$ cat src/rtl/mips_mc_pkg.sv
// Shared types and constants for the multi-cycle MIPS control unit.
// Optional feature macro: MIPS_MC_JUMP_EN (adds the JUMP state for opcode 000010).
package mips_mc_pkg;

    localparam int unsigned OP_W       = 6;
    localparam int unsigned FUNCT_W    = 6;
    localparam int unsigned ALU_CODE_W = 3;
    localparam int unsigned ALUOP_W    = 2;

    // Opcodes
    localparam logic [OP_W-1:0] OP_RTYPE = 6'b000000;
    localparam logic [OP_W-1:0] OP_LW    = 6'b100011;
    localparam logic [OP_W-1:0] OP_SW    = 6'b101011;
    localparam logic [OP_W-1:0] OP_BEQ   = 6'b000100;
    localparam logic [OP_W-1:0] OP_ADDI  = 6'b001000;
    localparam logic [OP_W-1:0] OP_J     = 6'b000010;

    // R-type funct codes
    localparam logic [FUNCT_W-1:0] FN_ADD = 6'b100000;
    localparam logic [FUNCT_W-1:0] FN_SUB = 6'b100010;
    localparam logic [FUNCT_W-1:0] FN_AND = 6'b100100;
    localparam logic [FUNCT_W-1:0] FN_OR  = 6'b100101;
    localparam logic [FUNCT_W-1:0] FN_SLT = 6'b101010;

    // ALU operation codes (zero-extended onto the ALUControl port)
    localparam logic [ALU_CODE_W-1:0] ALU_AND = 3'b000;
    localparam logic [ALU_CODE_W-1:0] ALU_OR  = 3'b001;
    localparam logic [ALU_CODE_W-1:0] ALU_ADD = 3'b010;
    localparam logic [ALU_CODE_W-1:0] ALU_SUB = 3'b110;
    localparam logic [ALU_CODE_W-1:0] ALU_SLT = 3'b111;

    // ALUOp requests from the sequencer to the ALU decoder
    localparam logic [ALUOP_W-1:0] ALUOP_ADD   = 2'b00;
    localparam logic [ALUOP_W-1:0] ALUOP_SUB   = 2'b01;
    localparam logic [ALUOP_W-1:0] ALUOP_FUNCT = 2'b10;

    // ALU B source and PC source selects
    localparam logic [1:0] SRCB_REG    = 2'b00;
    localparam logic [1:0] SRCB_FOUR   = 2'b01;
    localparam logic [1:0] SRCB_IMM    = 2'b10;
    localparam logic [1:0] SRCB_IMM_SH = 2'b11;
    localparam logic [1:0] PCSRC_ALU    = 2'b00;
    localparam logic [1:0] PCSRC_ALUOUT = 2'b01;
    localparam logic [1:0] PCSRC_JUMP   = 2'b10;

    typedef enum logic [3:0] {
        S_FETCH,
        S_DECODE,
        S_MEMADR,
        S_MEMRD,
        S_MEMWB,
        S_MEMWR,
        S_EXECUTE,
        S_ALUWB,
        S_BRANCH,
        S_ADDIEXE,
        S_ADDIWB
`ifdef MIPS_MC_JUMP_EN
        ,
        S_JUMP
`endif
    } mc_state_t;

endpackage

$ cat src/rtl/mips_alu_decoder.sv
// Maps the sequencer's ALUOp request (add / sub / funct) to an ALUControl code.
module mips_alu_decoder
    import mips_mc_pkg::*;
#(
    parameter int unsigned ALU_CTRL_W = 3
) (
    input  logic [ALUOP_W-1:0]    i_alu_op,
    input  logic [FUNCT_W-1:0]    i_funct,
    output logic [ALU_CTRL_W-1:0] o_alu_control_c
);

    logic [ALU_CODE_W-1:0] w_code;

    // Select the ALU code; unknown funct values fall back to ADD.
    always_comb begin
        w_code = ALU_ADD;
        case (i_alu_op)
            ALUOP_SUB: w_code = ALU_SUB;
            ALUOP_FUNCT: begin
                case (i_funct)
                    FN_ADD:  w_code = ALU_ADD;
                    FN_SUB:  w_code = ALU_SUB;
                    FN_AND:  w_code = ALU_AND;
                    FN_OR:   w_code = ALU_OR;
                    FN_SLT:  w_code = ALU_SLT;
                    default: w_code = ALU_ADD;
                endcase
            end
            default: w_code = ALU_ADD;
        endcase
    end

    assign o_alu_control_c = ALU_CTRL_W'(w_code);

endmodule

$ cat src/rtl/mips_mc_control.sv
// Multi-cycle MIPS control unit: sequences each instruction through FETCH,
// DECODE and per-class execute/write-back states, stalling on mem_ready.
// Outputs are decoded combinationally from the registered state (suffix _c).
// Optional feature macro: MIPS_MC_JUMP_EN (executes j via a JUMP state).
module mips_mc_control
    import mips_mc_pkg::*;
#(
    parameter int unsigned ALU_CTRL_W = 3
) (
    input  logic                  clk,
    input  logic                  rst_n,
    input  logic [OP_W-1:0]       i_op,
    input  logic [FUNCT_W-1:0]    i_funct,
    input  logic                  i_zero,
    input  logic                  i_mem_ready,
    output logic                  o_iord_c,
    output logic                  o_mem_write_c,
    output logic                  o_ir_write_c,
    output logic                  o_pc_en_c,
    output logic                  o_reg_dst_c,
    output logic                  o_mem_to_reg_c,
    output logic                  o_reg_write_c,
    output logic                  o_alu_src_a_c,
    output logic [1:0]            o_alu_src_b_c,
    output logic [1:0]            o_pc_src_c,
    output logic [ALU_CTRL_W-1:0] o_alu_control_c,
    output logic                  o_instr_done_c,
    output logic                  o_illegal_op_c
);

    mc_state_t            r_state;
    mc_state_t            w_next;
    logic                 w_iord;
    logic                 w_mem_write;
    logic                 w_ir_write;
    logic                 w_pc_en;
    logic                 w_reg_dst;
    logic                 w_mem_to_reg;
    logic                 w_reg_write;
    logic                 w_alu_src_a;
    logic [1:0]           w_alu_src_b;
    logic [1:0]           w_pc_src;
    logic [ALUOP_W-1:0]   w_alu_op;
    logic                 w_instr_done;
    logic                 w_illegal_op;

    // State register; reset aborts any instruction and returns to FETCH.
    always_ff @(posedge clk or negedge rst_n) begin
        if (!rst_n) begin
            r_state <= S_FETCH;
        end else begin
            r_state <= w_next;
        end
    end

    // Next-state and datapath control decode.
    always_comb begin
        w_next       = r_state;
        w_iord       = 1'b0;
        w_mem_write  = 1'b0;
        w_ir_write   = 1'b0;
        w_pc_en      = 1'b0;
        w_reg_dst    = 1'b0;
        w_mem_to_reg = 1'b0;
        w_reg_write  = 1'b0;
        w_alu_src_a  = 1'b0;
        w_alu_src_b  = SRCB_REG;
        w_pc_src     = PCSRC_ALU;
        w_alu_op     = ALUOP_ADD;
        w_instr_done = 1'b0;
        w_illegal_op = 1'b0;

        case (r_state)
            S_FETCH: begin
                w_alu_src_b = SRCB_FOUR;
                if (i_mem_ready) begin
                    w_ir_write = 1'b1;
                    w_pc_en    = 1'b1;
                    w_next     = S_DECODE;
                end
            end
            S_DECODE: begin
                w_alu_src_b = SRCB_IMM_SH;
                case (i_op)
                    OP_LW, OP_SW: w_next = S_MEMADR;
                    OP_RTYPE:     w_next = S_EXECUTE;
                    OP_BEQ:       w_next = S_BRANCH;
                    OP_ADDI:      w_next = S_ADDIEXE;
`ifdef MIPS_MC_JUMP_EN
                    OP_J:         w_next = S_JUMP;
`endif
                    default: begin
                        w_next       = S_FETCH;
                        w_illegal_op = 1'b1;
                        w_instr_done = 1'b1;
                    end
                endcase
            end
            S_MEMADR: begin
                w_alu_src_a = 1'b1;
                w_alu_src_b = SRCB_IMM;
                w_next      = (i_op == OP_SW) ? S_MEMWR : S_MEMRD;
            end
            S_MEMRD: begin
                w_iord = 1'b1;
                if (i_mem_ready) begin
                    w_next = S_MEMWB;
                end
            end
            S_MEMWB: begin
                w_mem_to_reg = 1'b1;
                w_reg_write  = 1'b1;
                w_instr_done = 1'b1;
                w_next       = S_FETCH;
            end
            S_MEMWR: begin
                // Write held until accepted; leaving on acceptance prevents a second commit.
                w_iord      = 1'b1;
                w_mem_write = 1'b1;
                if (i_mem_ready) begin
                    w_instr_done = 1'b1;
                    w_next       = S_FETCH;
                end
            end
            S_EXECUTE: begin
                w_alu_src_a = 1'b1;
                w_alu_src_b = SRCB_REG;
                w_alu_op    = ALUOP_FUNCT;
                w_next      = S_ALUWB;
            end
            S_ALUWB: begin
                w_reg_dst    = 1'b1;
                w_reg_write  = 1'b1;
                w_instr_done = 1'b1;
                w_next       = S_FETCH;
            end
            S_BRANCH: begin
                w_alu_src_a  = 1'b1;
                w_alu_src_b  = SRCB_REG;
                w_alu_op     = ALUOP_SUB;
                w_pc_src     = PCSRC_ALUOUT;
                w_pc_en      = i_zero;
                w_instr_done = 1'b1;
                w_next       = S_FETCH;
            end
            S_ADDIEXE: begin
                w_alu_src_a = 1'b1;
                w_alu_src_b = SRCB_IMM;
                w_next      = S_ADDIWB;
            end
            S_ADDIWB: begin
                w_reg_write  = 1'b1;
                w_instr_done = 1'b1;
                w_next       = S_FETCH;
            end
`ifdef MIPS_MC_JUMP_EN
            S_JUMP: begin
                w_pc_src     = PCSRC_JUMP;
                w_pc_en      = 1'b1;
                w_instr_done = 1'b1;
                w_next       = S_FETCH;
            end
`endif
            default: begin
                w_next = S_FETCH;
            end
        endcase
    end

    mips_alu_decoder #(
        .ALU_CTRL_W (ALU_CTRL_W)
    ) u_alu_decoder (
        .i_alu_op        (w_alu_op),
        .i_funct         (i_funct),
        .o_alu_control_c (o_alu_control_c)
    );

    // Write enables and pulses are suppressed while reset is held.
    assign o_iord_c       = w_iord;
    assign o_mem_write_c  = w_mem_write & rst_n;
    assign o_ir_write_c   = w_ir_write & rst_n;
    assign o_pc_en_c      = w_pc_en & rst_n;
    assign o_reg_dst_c    = w_reg_dst;
    assign o_mem_to_reg_c = w_mem_to_reg;
    assign o_reg_write_c  = w_reg_write & rst_n;
    assign o_alu_src_a_c  = w_alu_src_a;
    assign o_alu_src_b_c  = w_alu_src_b;
    assign o_pc_src_c     = w_pc_src;
    assign o_instr_done_c = w_instr_done & rst_n;
    assign o_illegal_op_c = w_illegal_op & rst_n;

endmodule

$ cat config.mk
export PLATFORM = asap7
export DESIGN_NAME = mips_mc_control
export DESIGN_NICKNAME = d
export VERILOG_FILES = /design/src/rtl/mips_mc_pkg.sv /design/src/rtl/mips_alu_decoder.sv /design/src/rtl/mips_mc_control.sv
export SDC_FILE = /design/constraint.sdc
export NUM_CORES = 1
export LEC_CHECK = 0
export BUFFER_PORTS_ARGS = -buffer_cell BUFx4_ASAP7_75t_R
export CAP_MARGIN = 30
export CORE_UTILIZATION = 40
export CORNER = BC
export DETAILED_ROUTE_END_ITERATION = 16
export PLACE_DENSITY = 0.69
export SLEW_MARGIN = 20
export SYNTH_ARGS = -nofsm -noshare
export SYNTH_HDL_FRONTEND = slang
export SYNTH_SLANG_ARGS = --single-unit
$ cat constraint.sdc
# times in ps, capacitances in fF
create_clock -name clk -period 180 [get_ports clk]
set_input_delay 18 -clock clk [delete_from_list [all_inputs] [get_ports clk]]
set_output_delay 18 -clock clk [all_outputs]
set_load 5 [all_outputs]
==> Word level (Yosys, flattened, before mapping) <==
Index checks and enable logic that the tools add are counted.
{ "word_totals": {"ff_bits": 4, "inputBits": 16, "output_inout_bits": 17, "elab_cells": 63} }
{ "classes": {"eq_ne": 23, "mux": 23, "bitwise": 6, "n_reduce_logical": 10} }
{ "op_table": {"columns": ["op", "n"], "rows": [
  ["$eq A6 B6 Y1 const B", 6],
  ["$pmux W4 S7", 1],
  ["$eq A4 B3 Y1 const B", 4],
  ["$pmux W4 S4", 1],
  ["$eq A4 B4 Y1 const B", 3],
  ["$mux W4", 3],
  ["$pmux W3 S4", 1],
  ["$mux W1", 11],
  ["$eq A4 B2 Y1 const B", 2],
  ["$reduce_or A4 Y1", 2],
  ["$and A1 B1 Y1", 6],
  ["$eq A6 B3 Y1 const B", 1],
  ["$eq A6 B4 Y1 const B", 1],
  ["$logic_not A6 Y1", 1],
  ["$ne A2 B2 Y1 const B", 3],
  ["$pmux W2 S3", 1],
  ["$pmux W3 S2", 1],
  ["$reduce_or A2 Y1", 3],
  ["$reduce_or A5 Y1", 1],
  ["$eq A4 B1 Y1 const B", 1],
  ["$logic_not A4 Y1", 1],
  ["$pmux W2 S2", 1],
  ["$mux W3", 1],
  ["$pmux W1 S3", 1],
  ["other kinds (5)", 5]
]} }

==> Logic depth before layout (Yosys ltp) <==
Gate-level depths: netlist of the first run.
{ "depth": {"word_depth": 5, "depth_mapped": 5, "mapped_depth_nobuf": 4} }

==> Cells and area by module <==
From an unflattened synthesis of the first run, not the netlist that was laid out.
{ "unflattened": {"hier_cells": 89, "hier_area_um2": 9.535} }
{ "by_module_without_submodules": {"columns": ["mod", "n_inst", "cells_each", "area_per_inst_um2", "seq_area_each_um2"], "rows": [
  ["mips_mc_control", 1, 78, 8.529, 1.516],
  ["mips_alu_decoder", 1, 11, 1.006, 0.000]
]} }

==> Worst setup path after synthesis of the first run <==
OpenSTA, ideal clock, no wires.
{ "synth_path": {"kind": "register -> output", "startpoint": "register r_state[3]", "endpoint": "output port o_pc_en_c", "arrival_time_ps": 154.7, "required_time_ps": 162.0, "setup_slack_ps": 7.3, "stages_incl_launch_ff": 6, "n_path_buf": 1, "cell_sequence": "DFFASRHQNx1 -> BUFx3 -> INVx1 -> AND2x2 -> AND3x1 -> AO21x1"} }
{ "synth_via": {"elab_chain_len": 3, "elab_cells_between_ends": 4, "cone_classes": "1 x eq/ne; 1 x mux; 1 x bitwise; 1 x reduce/logical"} }
{ "synth_rtl": {"columns": ["element", "line", "source"], "rows": [
  ["from (decl)", "mips_mc_control.sv:31", "mc_state_t r_state;"],
  ["from (signal assigned)", "mips_mc_control.sv:52", "r_state <= w_next;"],
  ["$eq A4 B4 Y1 or $logic_not A4 Y1 (tied branches)", "mips_mc_control.sv:73", "case (r_state)"],
  ["$pmux W1 S2 *", "mips_mc_control.sv:73", null],
  ["$and A1 B1 Y1 *", "mips_mc_control.sv:182", "assign o_pc_en_c = w_pc_en & rst_n;"],
  ["to (decl)", "mips_mc_control.sv:19", "output logic o_pc_en_c,"]
]} }
Mark *: on every way between the ends. The rest lies on a longest branch, timed or not.

==> Worst setup path in the final report of the first run <==
{ "layout_path": {"startpoint": "register r_state[2]", "endpoint": "output port o_instr_done_c"} }
{ "layout_via": {"elab_chain_len": 4, "elab_cells_between_ends": 9, "cone_classes": "6 x eq/ne; 1 x mux; 1 x bitwise; 1 x reduce/logical"} }
{ "layout_rtl": {"columns": ["element", "line", "source"], "rows": [
  ["$eq A4 B4 Y1 or $eq A4 B3 Y1 (tied branches)", "mips_mc_control.sv:73", null],
  ["$reduce_or A4 Y1 (no line)", null, null],
  ["$pmux W1 S3 *", "mips_mc_control.sv:73", null],
  ["$and A1 B1 Y1 *", "mips_mc_control.sv:189", "assign o_instr_done_c = w_instr_done & rst_n;"],
  ["to (decl)", "mips_mc_control.sv:27", "output logic o_instr_done_c,"]
]} }
Marked as above.

==> metrics.txt, run 1 <==
GP Congestion 0.5129; final WL roughly 270 µm; slew of the pin with the lowest slew margin 41.20 ps; XOR/XNOR Fraction of Synth Area 3.343%; Fin. Hold Viols 0; Slew Limit Fails 0; final total power a little over 600 µW; pwr dens approximately 38000 mW/mm²; fill cell count 119; DR DRC count 0; worst-path fanout max 4; global-route wire length before repair roughly 450 µm; number of port buffers 31; CTS sink cnt 4; Synth area leader DFFASRHQNx1; Critical Path RT 162 ps; CTS Buffer Depth 2; run status complete, but fails checks; row count 17; Rel. slew slack 87.12%; largest register by flop count r_state; Lkg Pwr 11.73 nW; io pins 33; CTS tree built; Synth area leaders DFFASRHQNx1 (16%), AND3x1 (13%), OA21x2 (7.4%); Worst Path Arrival 173 ps; max cap viols 0; fin crit share 106.4%; R2R setup slack approximately 15 ps; Die Ht 6.897 µm; core footprint 22.31 µm²; worst setup path end o_instr_done_c; top-count cell post-synth AND3x1; Hold WC Path Type input port to async pin; setup TNS -48.43 ps; Overflow after GRT 0; Top Registers r_state (4); R2R Path Start r_state[2]; Syn Inst Count 90; CP Capture Type primary output; clock latency on the worst-skew pair approximately 25 ps; vias in the first global route 1024; Worst VDD drop about 13 mV; DIE AREA 47.57 µm²; H-tree depth 1; Max Freq 5.223 GHz; syn avg cell area 0.1066 µm²; Antenna Nets Post-Route 0; pin count of the biggest net entering global routing 13; Final Util 72.88%; First-pass DRT Iterations 2; final setup violating endpoints 7; top_reg_cell synth DFFASRHQNx1; worst r2r dst r_state[2]; Setup crit start r_state[2]; Nets 158; GR Util All Layers under 10%; share of the synthesized area in the top cell type 15.81%; Seq/Total Area, Yosys roughly 16%; Clock Skew 1.116 ps; failing checks setup timing; share of layout cells above drive strength 1 58.57%; library cells used by synthesis 29; min Tclk post-route about 190 ps; CTS root buf BUFx2; synth cell count leaders AND3x1 (14), INVx1 (11), AND2x2 (8); mapped cell area 9.594 µm²; sequential cell area 1.516 µm²; final setup margin -11.45 ps; Compound-Gate Fraction of Synth Area 29.48%; multi-input gate area in the final layout around 7.6 µm²; total CTS buffers 3; adder-cell area share of the yosys netlist 0%; r2r worst-path depth 6; via/cell ratio around 6.1; placed inst area roughly 14 µm²; yosys warns 1; Initial Utilization between 40% and 50%; CTS clk-pin slew, worst paths about 7.2 ps; async set-reset flop share out of synthesis 100.0%; WL per Instance between 1.5 and 2 µm; Antenna diodes 0; simple-gate share of the synthesized area around 41%; largest family of logic cells by synthesized area simple AND/OR/NAND/NOR gates; final non-filler cell area roughly 16 µm²; via count 1058; synthesized flop and latch total 4; Chip Width 6.897 µm; RSZ-0062 raised after global routing yes; area delta synth->final 69.45%; critical setup path kind register to primary output; Detail Placement HPWL 211 µm; Worst setup SP type register; initial drt markers 22; max reg flops 4
## cell families (layout without fill, tap and decap cells)
group | after synthesis | after routing
buffers and inverters | 16 | 63
flip-flops | 4 | 4
AND/OR/NAND/NOR | 42 | 42
XOR/XNOR | 2 | 2
AO/OA/AOI/OAI | 24 | 24
other | 2 | 5
## power by group
part           internal, mW  total [mW]  switching (mW)
clock network        0.0219      0.0351          0.0132
registers            0.0478      0.0581          0.0103
logic                 0.273       0.523           0.250
total                 0.343       0.616           0.274
## critical path: stages (launching register included)
cell and delay (ps):
DFFASRHQNx1 50, INVx2 15, BUFx3 15, AND3x1 20, OA22x2 17, AO21x2 15, BUFx6f 13
## layout by cell type (no fill, tap or decap), types with 2 or more instances in the layout
cell          n
BUFx2         4
INVx1         9
TIEHIx1       4
AND2x4        3
OA21x2        7
BUFx6f        9
OA31x2        2
NAND2x1       3
DFFASRHQNx1   4
AND2x2        5
NAND3x1       2
BUFx3        15
INVx2         2
OR4x2         2
AND3x1       13
NOR2x1        5
OA211x2       2
BUFx4        20
BUFx4f        4
AO21x1        5
OR3x1         3
AOI21x1       3
AND4x1        2
## metal layers
metal | routed length [µm] | GRT usage (%) | share of wire [%] | vias up
M7 | 0 | 0 | 0 | -
M6 | 0 | 0 | 0 | 0
M3 | 127 | 14.30 | 47 | 80
M2 | 94 | 14.47 | 35 | 538
M5 | 16 | 3.415 | 5.9 | 0
M1 | - | - | - | 416
M4 | 32 | 2.744 | 12 | 24
## worst min-delay path by stage
stage | depth (start not counted) | start | end
floorplan | 0 | rst_n | r_state[0]
global placement | 1 | rst_n | r_state[0]
detailed placement | 1 | rst_n | r_state[0]
CTS | 2 | rst_n | r_state[0]
global route | 2 | rst_n | r_state[0]
finish | 2 | rst_n | r_state[0]
## final cells by class
cell class / instances / area share (%)
timing repair buffer: 49 / 32.02
tap: 34 / 6.099
sequential: 4 / 9.327
tie: 5 / 1.345
clock buffer: 3 / 1.345
multi-input combinational: 68 / 46.73
inverter: 11 / 3.139
## through the flow
| step | std cells | worst slack (ps) | hold slack (ps) |
|---|---|---|---|
| 2_1_floorplan | 93 | 7.290 | 1.097 |
| 3_3_place_gp | 161 | 6.759 | 23.11 |
| 3_5_place_dp | 161 | 4.616 | 23.35 |
| 4_1_cts | 171 | -9.305 | 8.369 |
| 5_1_grt | 174 | -13.59 | 8.467 |
| 6_report | 174 | -11.45 | 8.032 |
## what timing repair did
| action | in CTS | in global routing |
|---|---|---|
| hold endpoints to repair | 4 | 0 |
| pin swaps | 6 | 5 |
| gates resized for setup | 23 | 4 |
| hold buffers | 1 | 0 |
| setup buffers | 6 | 3 |
| endpoints found under the setup margin | 10 | 12 |
No activity file was read; power rests on OpenSTA's default activity.
==> run 2: changes to the inputs <==
--- a/config.mk
+++ b/config.mk
@@ -7,10 +7,10 @@
 export LEC_CHECK = 0
 export BUFFER_PORTS_ARGS = -buffer_cell BUFx4_ASAP7_75t_R
 export CAP_MARGIN = 30
-export CORE_UTILIZATION = 40
+export CORE_UTILIZATION = 48
 export CORNER = BC
 export DETAILED_ROUTE_END_ITERATION = 16
-export PLACE_DENSITY = 0.69
+export PLACE_DENSITY = 0.8
 export SLEW_MARGIN = 20
 export SYNTH_ARGS = -nofsm -noshare
 export SYNTH_HDL_FRONTEND = slang
==> run 2 against run 1 <==
Against the previous run: the run still ends with setup timing unresolved; largest power group unchanged; sequential cell count unchanged; clock power up 2%; sequential power is 1% higher; critical endpoint unchanged.
==> metrics.txt, run 2 (synthesis gave the netlist of run 1 again) <==
largest register by flop count r_state (unchanged); First-pass DRT Iterations 2 (unchanged); fin crit share 104.4% (was 106.4%); GR Util All Layers 7.774% (was 7.160%); vias in the first global route 1035 (was 1024); CP Capture Type primary output (unchanged); H-tree depth 1 (unchanged); Worst setup SP type register (unchanged); setup TNS -31.48 ps (was -48.43 ps); number of port buffers 31 (unchanged); Max Freq 5.320 GHz (was 5.223 GHz); Critical Path RT 162 ps (about the same); slowest stage cell, crit path DFFASRHQNx1 (unchanged); Rel. slew slack 86.92% (was 87.12%); Detail Placement HPWL 199 µm (was 211 µm); total CTS buffers 3 (unchanged); Antenna Nets Post-Route 0 (unchanged); failing checks setup timing (unchanged); CTS clk-pin slew, worst paths 7 ps (about the same); row count 16 (was 17); Overflow after GRT 0 (unchanged); Top Registers r_state (4) (unchanged); Crit path largest cell delay 49 ps (was 50 ps); placed inst area 13.97 µm² (was 14.20 µm²); cell total after placement 157 (was 161); pin count of the biggest net entering global routing 13 (unchanged); Clock Skew 0.6932 ps (was 1.116 ps); r2r worst-path depth 7 (was 6); worst-path fanout max 3 (was 4); Die Ht 6.470 µm (was 6.897 µm); Fin. Hold Viols 0 (unchanged); CTS root buf BUFx2 (unchanged); count of non-filler cells in the finished layout 169 (was 174); RSZ-0062 raised after global routing yes (unchanged); worst hold slack 3.977 ps (was 8.032 ps); final WL 277 µm (was 271 µm); commonest non-fill, non-tap cells in the layout BUFx4 (23), AND3x1 (13), BUFx3 (11), BUFx6f (9), INVx1 (8) (was BUFx4 (20), BUFx3 (15), AND3x1 (13), INVx1 (9), BUFx6f (9)); global-route wire length before repair 426 µm (was 450 µm); Lkg Pwr 11.29 nW (was 11.73 nW); core footprint 19.13 µm² (was 22.31 µm²); commonest non-fill, non-tap cell in the layout BUFx4 (unchanged); Chip Width 6.470 µm (was 6.897 µm); via/cell ratio 6.343 (was 6.080); DIE AREA 41.86 µm² (was 47.57 µm²); final setup violating endpoints 6 (was 7); pre-CTS setup slack 9.824 ps (was 4.616 ps); final non-filler cell area 15.94 µm² (was 16.26 µm²); initial drt markers 38 (was 22); Nets 155 (was 158); GP Congestion 0.5153 (was 0.5129); via count 1072 (was 1058); CTS tree built (unchanged); Slew Limit Fails 0 (unchanged); clock latency on the worst-skew pair 25 ps (about the same); DR DRC count 0 (unchanged); critical path depth 6 (unchanged); critical setup path kind register to primary output (unchanged); Initial Utilization 50.15% (was 43.01%); crit-path cells INVx2 > BUFx3 > AND3x1 > OA22x2 > AO21x2 > BUFx6f (unchanged); Hold WC Path Type input port to async pin (unchanged); max cap viols 0 (unchanged); share of layout cells above drive strength 1 58.39% (was 58.57%); WL per Instance 1.639 µm (was 1.557 µm); Worst Path Buf+Inv 3 (unchanged); cell family with most CP delay flip-flops (unchanged); CTS Buffer Depth 2 (unchanged); Antenna diodes 0 (unchanged); pwr dens 39000 mW/mm² (was 37900 mW/mm²); io pins 33 (unchanged); min Tclk post-route 188.0 ps (was 191.4 ps); CTS sink cnt 4 (unchanged); Worst VDD drop 13.82 mV (was 13.26 mV); Worst Path Arrival 170 ps (was 173 ps); final setup margin -7.965 ps (was -11.45 ps); run status complete, but fails checks (unchanged); slew of the pin with the lowest slew margin 41.86 ps (was 41.20 ps); max reg flops 4 (unchanged); area delta synth->final 66.10% (was 69.45%)
## run 2: power by group
| group | internal [mW] | switching, mW | leakage [nW] |
|---|---|---|---|
| clock | 0.0219 | 0.0139 | 0.130 |
| combinational | 0.274 | 0.253 | 10.7 |
| sequential | 0.0478 | 0.0111 | 0.441 |
| total | 0.344 | 0.278 | 11.3 |
## run 2: path summary, 6_finish.rpt
kind | start | end | slack (ps)
setup / recovery | r_state[2] | o_instr_done_c | -8
hold / removal | rst_n | r_state[0] | 4
setup reg to reg | r_state[2] | r_state[1] | 4
hold reg to reg | r_state[3] | r_state[3] | 80
max in group asynchronous | rst_n | r_state[1] | 165
min in group clk | i_mem_ready | r_state[0] | 24
## run 2: area by class of cell
| cell class | count | area (µm²) |
|---|---|---|
| multi-input cells | 68 | 7.596 |
| repair buffers | 46 | 4.928 |
| fillers | 100 | 3.193 |
| flip-flops and latches | 4 | 1.516 |
| well taps | 32 | 0.9331 |
| inverters | 11 | 0.5249 |
| clock buffers | 3 | 0.2187 |
| tie cells | 5 | 0.2187 |
## run 2: metrics by stage
stage	total power, mW	util (%)
detailed placement	0.5096	73.02
global placement	0.5087	73.02
CTS	0.5751	79.80
finish	0.6215	83.31
global route	0.6410	83.31
floorplan	0.3902	-
## run 2: layer usage
layer | wire [µm] | GRT usage, %
M2 | 86 | 15.86
M3 | 143 | 16.62
M4 | 32 | 2.800
M5 | 15 | 2.459
M6 | 0 | 0
M7 | 0 | 0
## run 2: timing repair
action	CTS	global route
pin swaps	4	2
setup buffers	4	4
endpoints found under the hold margin	4	0
setup endpoints to repair	11	12
hold buffers	1	0
gates resized for setup	16	12
==> run 3: changes to the inputs <==
--- a/config.mk
+++ b/config.mk
@@ -5,12 +5,12 @@
 export SDC_FILE = /design/constraint.sdc
 export NUM_CORES = 1
 export LEC_CHECK = 0
-export BUFFER_PORTS_ARGS = -buffer_cell BUFx4_ASAP7_75t_R
 export CAP_MARGIN = 30
-export CORE_UTILIZATION = 48
+export CORE_UTILIZATION = 55
 export CORNER = BC
 export DETAILED_ROUTE_END_ITERATION = 16
-export PLACE_DENSITY = 0.8
+export DONT_BUFFER_PORTS = 1
+export PLACE_DENSITY = 0.73
 export SLEW_MARGIN = 20
 export SYNTH_ARGS = -nofsm -noshare
 export SYNTH_HDL_FRONTEND = slang
==> run 3 against run 2 <==
Against the previous run: the run still ends with setup timing unresolved; cell area down 22%; clock power down 2%; non-clock buffer count fell by 29; die area decreased by 8.9%; register-to-register slack about the same; clock-buffer cell count did not move; first-iteration DRC count decreased by 26%; sequential power fell by 5.6%; via count down 12%; sequential cell count unchanged; power is 18% lower; utilization shrank 8.7 points; largest cell class unchanged.
==> metrics.txt, run 3 (synthesis gave the netlist of run 1 again) <==
run status complete, but fails checks (unchanged); failing checks setup timing (unchanged); critical setup path kind register to primary output (unchanged); CP Capture Type primary output (unchanged); via/cell ratio 6.812 (was 6.343); Nets 126 (was 155); max reg flops 4 (unchanged); worst r2r dst r_state[2] (was r_state[1]); Worst setup SP type register (unchanged); Hold WC Path Type input port to register (was input port to async pin); share of layout cells above drive strength 1 47.22% (was 58.39%); Detail Placement HPWL 176.9 µm (was 199 µm); Die Ht 6.176 µm (was 6.470 µm); total CTS buffers 3 (unchanged); pwr dens 41320 mW/mm² (was 39000 mW/mm²); multi-input gate area in the final layout 7.509 µm² (was 7.596 µm²); CTS root buf BUFx2 (unchanged); switch share 48.49% (was 44.67%); cell total after placement 127 (was 157); r2r worst-path depth 6 (was 7); largest register by flop count r_state (unchanged); CTS sink cnt 4 (unchanged); slowest stage cell, crit path DFFASRHQNx1 (unchanged); worst-path fanout max 4 (was 3); hold endpoint r_state[0]; Overflow after GRT 0 (unchanged); placed inst area 11.01 µm² (was 13.97 µm²); max cap viols 0 (unchanged); Worst Path Arrival 165 ps (was 170 ps); global-route wire length before repair 360 µm (was 426 µm); Worst VDD drop 10.80 mV (was 13.82 mV); most used cell, CP AND3x1; Fin. Hold Viols 0 (unchanged); WHS Path Cells 3; commonest non-fill, non-tap cell in the layout AND3x1 (was BUFx4); H-tree depth 1 (unchanged); clock latency on the worst-skew pair 25 ps (about the same); Clock Skew 1.131 ps (was 0.6932 ps); Cell Int Power 263.8 µW (was 343.9 µW); clock share of power 6.9% (was 5.8%); Slew Limit Fails 0 (unchanged); Flop pwr share 10.9% (was 9.5%); Rel. slew slack 86.63% (was 86.92%); CTS Buffer Depth 2 (unchanged); Antenna Nets Post-Route 0 (unchanged); sequential cell area 1.516 µm² (unchanged); CTS clk-pin slew, worst paths 8 ps (was 7 ps); number of port buffers 0 (was 31); crit-path cells BUFx3 > AND2x4 > AND3x1 > AND3x1 > AO21x2 (was INVx2 > BUFx3 > AND3x1 > OA22x2 > AO21x2 > BUFx6f); row count 15 (was 16); First-pass DRT Iterations 2 (unchanged); Lkg Pwr 7.903 nW (was 11.29 nW); vias in the first global route 888 (was 1035); final setup violating endpoints 5 (was 6); io pins 33 (unchanged); commonest non-fill, non-tap cells in the layout AND3x1 (13), BUFx3 (12), INVx1 (10), AND2x2 (7), OA21x2 (7) (was BUFx4 (23), AND3x1 (13), BUFx3 (11), BUFx6f (9), INVx1 (8)); Initial Utilization 57.72% (was 50.15%); Chip Width 6.176 µm (was 6.470 µm); fill cell count 94 (was 100); setup TNS -6.479 ps (was -31.48 ps); min Tclk post-route 182.7 ps (was 188.0 ps); GR Util All Layers 7.565% (was 7.774%); Top Registers r_state (4) (unchanged); Max Freq 5.473 GHz (was 5.320 GHz); RSZ-0062 raised after global routing yes (unchanged); P_sw 248.3 µW (was 277.6 µW); DIE AREA 38.14 µm² (was 41.86 µm²); pre-CTS setup slack 11.28 ps (was 9.824 ps); WL per Instance 1.681 µm (was 1.639 µm); CTS tree built (unchanged); initial drt markers 28 (was 38); slew of the pin with the lowest slew margin 42.79 ps (was 41.86 ps); Antenna diodes 0 (unchanged); min-delay src i_mem_ready; count of non-filler cells in the finished layout 138 (was 169); fin crit share 101.5% (was 104.4%); core footprint 16.62 µm² (was 19.13 µm²); DR DRC count 0 (unchanged); Crit path largest cell delay 44 ps (was 49 ps); GP Congestion 0.5000 (was 0.5153); pin count of the biggest net entering global routing 13 (unchanged); via count 940 (was 1072); area delta synth->final 29.17% (was 66.10%); R2R Path Start r_state[2] (unchanged); Comb power frac 82.3% (was 84.8%); Critical Path RT 162 ps (about the same); final non-filler cell area 12.39 µm² (was 15.94 µm²); final WL 232 µm (was 277 µm); R2R setup slack 3 ps (was 4 ps); final setup margin -2.713 ps (was -7.965 ps)
-- run 3: worst max path at each step --
stage                    start  slack (ps)  cells after the start         end
floorplan           r_state[3]           7                      5   o_pc_en_c
global placement    r_state[3]          14                      4   o_pc_en_c
detailed placement  r_state[2]          11                      5  r_state[2]
CTS                 r_state[2]          -2                      5   o_pc_en_c
global route        r_state[2]          -6                      5   o_pc_en_c
finish              r_state[2]          -3                      5   o_pc_en_c
-- run 3: cell type report --
type                            instances  share of cell area, %
Multi-Input combinational cell         68                  60.59
Timing Repair Buffer                   17                  12.59
Sequential cell                         4                  12.24
Tap cell                               30                  7.059
Inverter                               11                  4.000
Clock buffer                            3                  1.765
Tie cell                                5                  1.765
-- run 3: critical path: cells and delay by family (launching register included) --
family	cells	cell delay, ps
simple gates	3	56
buf+inv	1	19
compound gates	1	20
flops	1	44
-- run 3: repair_timing --
action                                  CTS  global route
endpoints found under the setup margin   10             9
setup buffers                             5             0
resized for setup                         7             2
hold endpoints to repair                  4             0
pin swaps                                 4             7
hold buffers                              3             0
-- run 3: power groups by stage --
stage               Sequential, mW  Clock [mW]  Combinational (mW)
global placement            0.0585           0               0.375
finish                      0.0556      0.0353               0.421
floorplan                   0.0592           0               0.331
detailed placement          0.0591           0               0.376
CTS                         0.0555      0.0355               0.416
global route                0.0562      0.0376               0.433
-- run 3: per-layer routing --
layer / wire length, µm / track usage [%] / vias to the layer above
M1: - / - / 352
M4: 34 / 2.810 / 20
M2: 67 / 15.06 / 488
M7: 0 / 0 / -
M6: 0 / 0 / 0
M5: 16 / 2.521 / 0
M3: 113 / 16.32 / 80
-- run 3: through the flow --
stage / power (mW) / hold slack, ps / util [%]
finish: 0.5121 / 5.773 / 74.56
global route: 0.5267 / 5.303 / 74.56
CTS: 0.5066 / 5.716 / 74.21
detailed placement: 0.4348 / 1.300 / 66.23
global placement: 0.4338 / 1.275 / 66.23
floorplan: 0.3902 / 1.097 / -
